## src/rtl/product_divider_pkg.sv

```systemverilog
// Shared types for product_divider: FSM state encoding and the bit-counter
// width helper.
package product_divider_pkg;

  typedef enum logic [1:0] {
    IDLE = 2'd0,
    DIV  = 2'd1,
    DONE = 2'd2
  } state_t;

  function automatic int clog2(input int n);
    int r;
    r = 0;
    while ((1 << r) < n) r++;
    return r;
  endfunction

endpackage

```

## src/rtl/divider_step.sv

```systemverilog
// One restoring-division step: shift the next dividend bit into the partial
// remainder, then compare against the divisor and subtract if it fits.
module divider_step #(
  parameter int VW = 2
) (
  input  logic [VW-1:0] i_rem,
  input  logic          i_bit,
  input  logic [VW-1:0] i_divisor,
  output logic [VW-1:0] o_rem,
  output logic          o_qbit
);

  logic [VW:0]   w_shift;
  logic [VW-1:0] w_diff;
  logic          w_ge;

  // The carry bit w_shift[VW] alone means the shifted value exceeds any
  // VW-bit divisor; the low-bit subtraction is then exact modulo 2**VW.
  always_comb begin
    w_shift = {i_rem, i_bit};
    w_ge    = w_shift[VW] || (w_shift[VW-1:0] >= i_divisor);
    w_diff  = w_shift[VW-1:0] - i_divisor;
    o_qbit  = w_ge;
    o_rem   = w_ge ? w_diff : w_shift[VW-1:0];
  end

endmodule

```

## src/rtl/product_divider.sv

```systemverilog
// Sequential restoring divider recovering factor A from product Z = A*B.
// Optional range_err output enabled by defining PRODUCT_DIVIDER_RANGE_CHK_EN.
module product_divider
  import product_divider_pkg::*;
#(
  parameter int DW = 4,
  parameter int VW = 2
) (
  input  logic          clk,
  input  logic          rst_n,
  input  logic          in_valid,
  output logic          in_ready,
  input  logic [DW-1:0] dividend,
  input  logic [VW-1:0] divisor,
  output logic          out_valid,
  input  logic          out_ready,
  output logic [DW-1:0] quotient,
  output logic [VW-1:0] remainder,
  output logic          div_zero
`ifdef PRODUCT_DIVIDER_RANGE_CHK_EN
  ,
  output logic          range_err
`endif
);

  localparam int CW = clog2(DW);

  state_t        r_state, w_state_next;
  logic [DW-1:0] r_dvd, r_quot, w_quot_next;
  logic [VW-1:0] r_dvs, r_rem, w_rem_next;
  logic [CW-1:0] r_cnt;
  logic          w_qbit;

  divider_step #(.VW(VW)) u_step (
    .i_rem     (r_rem),
    .i_bit     (r_dvd[r_cnt]),
    .i_divisor (r_dvs),
    .o_rem     (w_rem_next),
    .o_qbit    (w_qbit)
  );

  always_ff @(posedge clk or negedge rst_n) begin
    if (!rst_n) r_state <= IDLE;
    else        r_state <= w_state_next;
  end

  always_comb begin
    w_state_next = r_state;
    in_ready     = 1'b0;
    out_valid    = 1'b0;
    w_quot_next  = r_quot;
    w_quot_next[r_cnt] = w_qbit;
    case (r_state)
      IDLE: begin
        in_ready = 1'b1;
        if (in_valid) w_state_next = (divisor == '0) ? DONE : DIV;
      end
      DIV: begin
        if (r_cnt == '0) w_state_next = DONE;
      end
      DONE: begin
        out_valid = 1'b1;
        if (out_ready) w_state_next = IDLE;
      end
      default: w_state_next = IDLE;
    endcase
  end

`ifdef PRODUCT_DIVIDER_RANGE_CHK_EN
  // A genuine VW x VW product divides exactly with a quotient that fits VW bits.
  logic w_range_bad;
  assign w_range_bad = ((w_quot_next >> VW) != '0) || (w_rem_next != '0);
`endif

  always_ff @(posedge clk or negedge rst_n) begin
    if (!rst_n) begin
      r_dvd     <= '0;
      r_dvs     <= '0;
      r_rem     <= '0;
      r_quot    <= '0;
      r_cnt     <= '0;
      quotient  <= '0;
      remainder <= '0;
      div_zero  <= 1'b0;
`ifdef PRODUCT_DIVIDER_RANGE_CHK_EN
      range_err <= 1'b0;
`endif
    end else begin
      case (r_state)
        IDLE: begin
          if (in_valid) begin
            r_dvd  <= dividend;
            r_dvs  <= divisor;
            r_rem  <= '0;
            r_quot <= '0;
            r_cnt  <= CW'(DW - 1);
            if (divisor == '0) begin
              quotient  <= '1;
              remainder <= dividend[VW-1:0];
              div_zero  <= 1'b1;
`ifdef PRODUCT_DIVIDER_RANGE_CHK_EN
              range_err <= 1'b0;
`endif
            end
          end
        end
        DIV: begin
          r_rem  <= w_rem_next;
          r_quot <= w_quot_next;
          if (r_cnt == '0) begin
            quotient  <= w_quot_next;
            remainder <= w_rem_next;
            div_zero  <= 1'b0;
`ifdef PRODUCT_DIVIDER_RANGE_CHK_EN
            range_err <= w_range_bad;
`endif
          end else begin
            r_cnt <= r_cnt - 1'b1;
          end
        end
        DONE: begin
`ifdef PRODUCT_DIVIDER_RANGE_CHK_EN
          if (out_ready) range_err <= 1'b0;
`endif
        end
        default: ;
      endcase
    end
  end

endmodule

```

## config.mk

```make
export PLATFORM = asap7
export DESIGN_NAME = product_divider
export DESIGN_NICKNAME = d
export VERILOG_FILES = /design/src/rtl/product_divider_pkg.sv /design/src/rtl/divider_step.sv /design/src/rtl/product_divider.sv
export SDC_FILE = /design/constraint.sdc
export NUM_CORES = 1
export LEC_CHECK = 0
export ABC_AREA = 1
export BUFFER_PORTS_ARGS = -buffer_cell BUFx2_ASAP7_75t_R
export CAP_MARGIN = 20
export CORE_ASPECT_RATIO = 0.5
export CORE_MARGIN = 1.2
export CORE_UTILIZATION = 30
export CORNER = BC
export DETAILED_ROUTE_END_ITERATION = 7
export GPL_ROUTABILITY_DRIVEN = 1
export PLACE_DENSITY = 0.55
export RECOVER_POWER = 50
export SLEW_MARGIN = 20
export SYNTH_ARGS = -nofsm -noshare
export SYNTH_HDL_FRONTEND = slang
export SYNTH_SLANG_ARGS = --single-unit
```

## constraint.sdc

```tcl
# times in ps, capacitances in fF
create_clock -name clk -period 367 [get_ports clk]
set_input_delay 73.4 -clock clk [delete_from_list [all_inputs] [get_ports clk]]
set_output_delay 73.4 -clock clk [all_outputs]
set_load 5 [all_outputs]
```

==> results.cfg, run 1 <==
[status]
status = complete, no violations

[clock_tree]
htree_levels = 1
clkSinkCount = 23
clock_path_buffers = 2
ctsResizeCount = 0
cts_setup_buffers = 0
cts_tree = built
holdBufCountCts = 0
clk_latency_ps = 42
cts_root_buf = BUFx4
cts_buffers = 3
clkSlewWorstSetupHoldPaths_ps = 23

[global_route]
grt_pass1_wl_um = 587
grt_max_degree = 24
grtUsageTotal_pct = 4.14
grt_pass1_vias = 1203
grt-ovfl-total = 0

[floorplanning]
die_h_um = 8.07
core_um2 = 60.9
num_rows = 20
die_area_um2 = 111
die_x_um = 13.7
initial_utilization_pct = 31.7
boundaryPins = 19

[timing]
setup_viol = 0
clock_skew_ps = 3.96
relSlewSlack_pct = 71.7
hold_viol = 0
worst_pin_slew_ps = 90.5
fin_tns_setup_ps = 0
fin_crit_ps = 228
fmax_mhz = 4380
fin_crit_sh_pct = 62.2
rsz0062_at_grt = no
drv_slew = 0

[yosys]
ys_seq_area_share_pct = 45.1
synthTopCellsByArea = DFFASRHQNx1 45%, NOR2x1 9.1%, OAI21x1 6.0%
yosysWarnings = 1
synth-seq-cells = 23
yosysTopAreaCellShare_pct = 45.1
avgSynthCellArea_um2 = 0.153
synthesis.area_um2 = 19.3
yosys.cell_types.count = 24
syn_inst = 126
synth_area_leader_cell = DFFASRHQNx1

[setup_path]
slowest_delay_ps = 61
critPathSlowestCell = DFFASRHQNx1
path_cells = NAND2x2 -> INVx2 -> BUFx2
worstSetupPathType = flip-flop to primary output
cp_max_fo = 4
arrival_ps = 155
cp-end-kind = primary output
worstPathRequired_ps = 294
start_kind = flip-flop

[drt]
wirelength_um = 346
drtIter0Drc = 19
dr_total_vias = 1211
vias_per_cell = 5.85
firstDrtPassIters = 4
drt-wirelength-per-cell_um = 1.67
ant_nets = 0
drc = 0

[run]
cap_violations = 0

[place]
port_buffers = 18
hpwl_um = 277
dp.cells = 203
place_congestion = 0.539

[final_layout]
fin_util_pct = 37.4
stdcell_count = 207
syn2layout_area_growth_pct = 18.0
nets = 178
drive_above_1_share_pct = 24.6
diodes = 0

[power_and_ir_drop]
p_leak_nw = 10.8
p_per_area_nw_per_um2 = 26000
vdd_ir_drop_max_v = 0.00660
power.total_uw = 593

[min_path]
hold_class = flip-flop to flip-flop
-- worst paths after layout --
path / from / slack (ps) / cells after the start / end
worst max-delay path: r_state[1]$_DFFE_PN0P_ / 139 / 3 / in_ready
worst max register to register: r_state[1]$_DFFE_PN0P_ / 153 / 6 / remainder[0]$_DFFE_PN0P_
max in group asynchronous: rst_n / 309 / 1 / r_dvs[0]$_DFFE_PN0P_
worst min register to register: r_rem[1]$_DFFE_PN0P_ / 38 / 1 / r_rem[1]$_DFFE_PN0P_
worst min-delay path: r_rem[1]$_DFFE_PN0P_ / 38 / 1 / r_rem[1]$_DFFE_PN0P_
min in group asynchronous: rst_n / 39 / 1 / quotient[3]$_DFFE_PN0P_
-- sequential cells by signal, summed over array words and instances, names as in the netlist --
| name | count |
|---|---|
| div_zero | 1 |
| quotient | 4 |
| r_cnt | 2 |
| r_dvd | 4 |
| r_dvs | 2 |
| r_quot | 4 |
| r_rem | 2 |
| r_state | 2 |
| remainder | 2 |
-- critical path: cells and delay by family, from the launching register on --
kind                   cells  cell delay (ps)
flip-flops                 1               61
AND/OR/NAND/NOR            1               16
buffers and inverters      2               34
-- synth_stat cells --
library cell and number:
AND2x4 1, AND3x1 2, AO21x1 9, AOI211x1 1, AOI21x1 5, AOI22x1 7, BUFx2 2, BUFx6f 1
DFFASRHQNx1 23, INVx1 14, INVx2 3, INVx3 1, INVx8 1, NAND2x1 6, NAND2x2 6, NAND3x1 1
NAND3x2 1, NOR2x1 20, NOR2x2 3, OA21x2 1, OAI21x1 10, OAI22x1 4, TIEHIx1 1, XOR2x2 3
-- cell families after synthesis --
kind of cell | after synthesis | synth area share, %
flip-flops | 23 | 45.1
XOR/XNOR | 3 | 2.49
AO/OA/AOI/OAI | 37 | 22.9
AND/OR/NAND/NOR | 40 | 22.6
other | 1 | 0.226
buffers and inverters | 22 | 6.72
-- where the power goes --
part / leakage, nW / switching [mW] / internal, mW / total [mW]
Sequential: 2.65 / 0.0483 / 0.141 / 0.189
Clock: 0.294 / 0.0323 / 0.0215 / 0.0538
Combinational: 7.91 / 0.221 / 0.129 / 0.350
Total: 10.8 / 0.302 / 0.291 / 0.593
-- metal layers --
metal	vias up	global-route usage (%)	wire length, um
M1	465	-	-
M2	688	10.1	158
M3	48	7.36	154
M4	10	1.48	19
M5	0	1.43	12
M6	0	0	0
M7	-	0	0
-- area by class of cell --
cell class              count  area [um2]
tie cells                  23        1.01
inverters                  19        1.01
clock buffers               3       0.306
fillers                   319        38.1
multi-input cells          80        9.20
flip-flops and latches     23        8.72
repair buffers             18        1.31
clock inverters             1      0.0875
well taps                  40        1.17
-- placed cells by master (no fill, tap or decap) --
master,n
AOI21x1,5
BUFx2,18
NAND3x1,1
INVx4,1
NAND2x2,5
OAI21x1,10
TIEHIx1,23
AND2x4,1
INVx3,1
NAND3x2,1
OA21x2,1
NAND2x1,7
NOR2x1,20
INVx1,14
INVx8,1
AO21x1,9
AND3x1,2
AOI211x1,1
AOI22x1,7
XOR2x2,3
BUFx4,3
DFFASRHQNx1,23
OAI22x1,4
INVx2,3
NOR2x2,3
-- metrics by stage --
| step | instance area [um2] | hold WS [ps] | setup WS [ps] |
|---|---|---|---|
| after floorplan | 20.3 | 36.9 | 183 |
| after global placement | 22.5 | 38.2 | 150 |
| after detailed placement | 22.5 | 38.2 | 152 |
| after CTS | 22.9 | 38.5 | 135 |
| after global routing | 22.8 | 39.4 | 134 |
| final | 22.8 | 38.2 | 139 |
(Power assumes the default switching activity.)
==> inputs of run 2 (changes only) <==
clock period = 230 ps   (was 367 ps; I/O delays follow)
==> results.cfg, run 2 (synthesis gave the netlist of run 1 again) <==
[status]
status = complete, no violations

[final_layout]
stdcell_count = 210
nets = 181
diodes = 0
seqCellArea_um2 = 8.72
n_fill_cell = 312
final_cell_mix = 23 x DFFASRHQNx1, 23 x TIEHIx1, 20 x NOR2x1, 20 x BUFx2, 14 x INVx1
multi_input_area_um2 = 9.26
drive_above_1_share_pct = 26.5
top_regs = quotient: 4 flops, r_dvd: 4 flops, r_quot: 4 flops
syn2layout_area_growth_pct = 19.5

[global_route]
grt_max_degree = 24
grtUsageTotal_pct = 3.79
grt_pass1_wl_um = 552
grt-ovfl-total = 0
grt_pass1_vias = 1179
grt_use_m3_pct = 6.47
grt_use_m2_pct = 9.26
grt_util_m4_pct = 1.58
grt.busiest_layer = M2

[setup_path]
arrival_ps = 230
path_cells = INVx8 -> NOR2x2 -> OAI21x1 -> NAND2x2 -> NOR2x2 -> OAI21x1 -> AOI21x1 -> AOI22x1
critPathSlowestCell = DFFASRHQNx1
regToRegStartpoint = r_cnt[0]$_DFFE_PN0P_
cp_num_buf_inv = 1
cp-end-kind = flip-flop
worstSetupPathType = flip-flop to flip-flop
cp_max_fo = 5
critPathLaunch = r_cnt[0]$_DFFE_PN0P_
start_kind = flip-flop
worstPathRequired_ps = 256
cpLargestDelayFamily = flip-flops
slowest_delay_ps = 70

[timing]
clock_skew_ps = 2.15
setup_viol = 0
fmax_mhz = 4920
relSlewSlack_pct = 76.5
fin_crit_sh_pct = 88.4
rsz0062_at_grt = no
hold_viol = 0
setup_ws_ps = 26.7
fin_crit_ps = 203
drv_slew = 0
worst_pin_slew_ps = 75.1
fin_tns_setup_ps = 0
hold_ws_ps = 15.0

[power_and_ir_drop]
vdd_ir_drop_max_v = 0.00936
p_per_area_nw_per_um2 = 41200
power.total_uw = 951
p_leak_nw = 11.1

[drt]
m4WireLength_um = 18
drt-wirelength-per-cell_um = 1.56
dr_wl_m3_um = 133
vias_per_cell = 5.77
wirelength_um = 327
drtIter0Drc = 18
ant_nets = 0
firstDrtPassIters = 2
dr_total_vias = 1211
drc = 0
m2_length_um = 160

[clock_tree]
cts_tree = built
clock_path_buffers = 2
cts_setup_buffers = 0
ctsResizeCount = 0
clkSlewWorstSetupHoldPaths_ps = 19
clkSinkCount = 23
htree_levels = 1
cts_root_buf = BUFx4
holdBufCountCts = 0
cts_buffers = 3
clk_latency_ps = 40

[floorplanning]
die_x_um = 13.7
die_h_um = 8.07
boundaryPins = 19
num_rows = 20
core_um2 = 60.9
initial_utilization_pct = 31.7
die_area_um2 = 111

[place]
pre_cts_slack_ps = 28.9
hpwl_um = 263
place_congestion = 0.542
port_buffers = 18
dp.cells = 206

[run]
cap_violations = 0

[min_path]
hold_class = input pin to asynchronous set/reset pin
[run 2: final timing paths]
kind	to	slack, ps	cells after the start
max reg2reg	quotient[1]$_DFFE_PN0P_	27	8
min	quotient[2]$_DFFE_PN0P_	15	1
max	quotient[1]$_DFFE_PN0P_	27	8
min reg2reg	r_rem[1]$_DFFE_PN0P_	38	1
min in group clk	r_dvd[2]$_DFFE_PN0P_	17	2
max in group asynchronous	r_dvs[1]$_DFFE_PN0P_	200	1
[run 2: final cells by class]
class,instances,share of cell area (%)
Tie cell,23,4.36
Multi-Input combinational cell,80,40.1
Tap cell,40,5.05
Clock buffer,4,1.64
Timing Repair Buffer,21,6.76
Sequential cell,23,37.8
Inverter,19,4.36
[run 2: worst register-to-register path: stages, from the launching register on]
cell and delay [ps]:
DFFASRHQNx1 70, INVx8 13, NOR2x2 9, OAI21x1 13, NAND2x2 18, NOR2x2 9
OAI21x1 26, AOI21x1 18, AOI22x1 14
[run 2: where the power goes]
part | total, mW | internal (mW) | switching [mW] | leakage [nW]
Combinational | 0.567 | 0.214 | 0.353 | 8.20
Sequential | 0.301 | 0.225 | 0.0761 | 2.65
Clock | 0.0827 | 0.0371 | 0.0456 | 0.272
[run 2: metal layers]
| layer | vias to the layer above | share of wire, % |
|---|---|---|
| M7 | - | 0 |
| M6 | 0 | 0 |
| M5 | 0 | 4.3 |
| M4 | 10 | 5.5 |
| M3 | 40 | 41 |
| M2 | 690 | 49 |
| M1 | 471 | - |
[run 2: metrics by stage]
stage                     utilization, %  instance area (um2)
after CTS                           37.9                 23.1
after detailed placement            37.3                 22.7
after floorplan                        -                 20.3
after global routing                37.9                 23.1
after global placement              37.3                 22.7
final                               37.9                 23.1
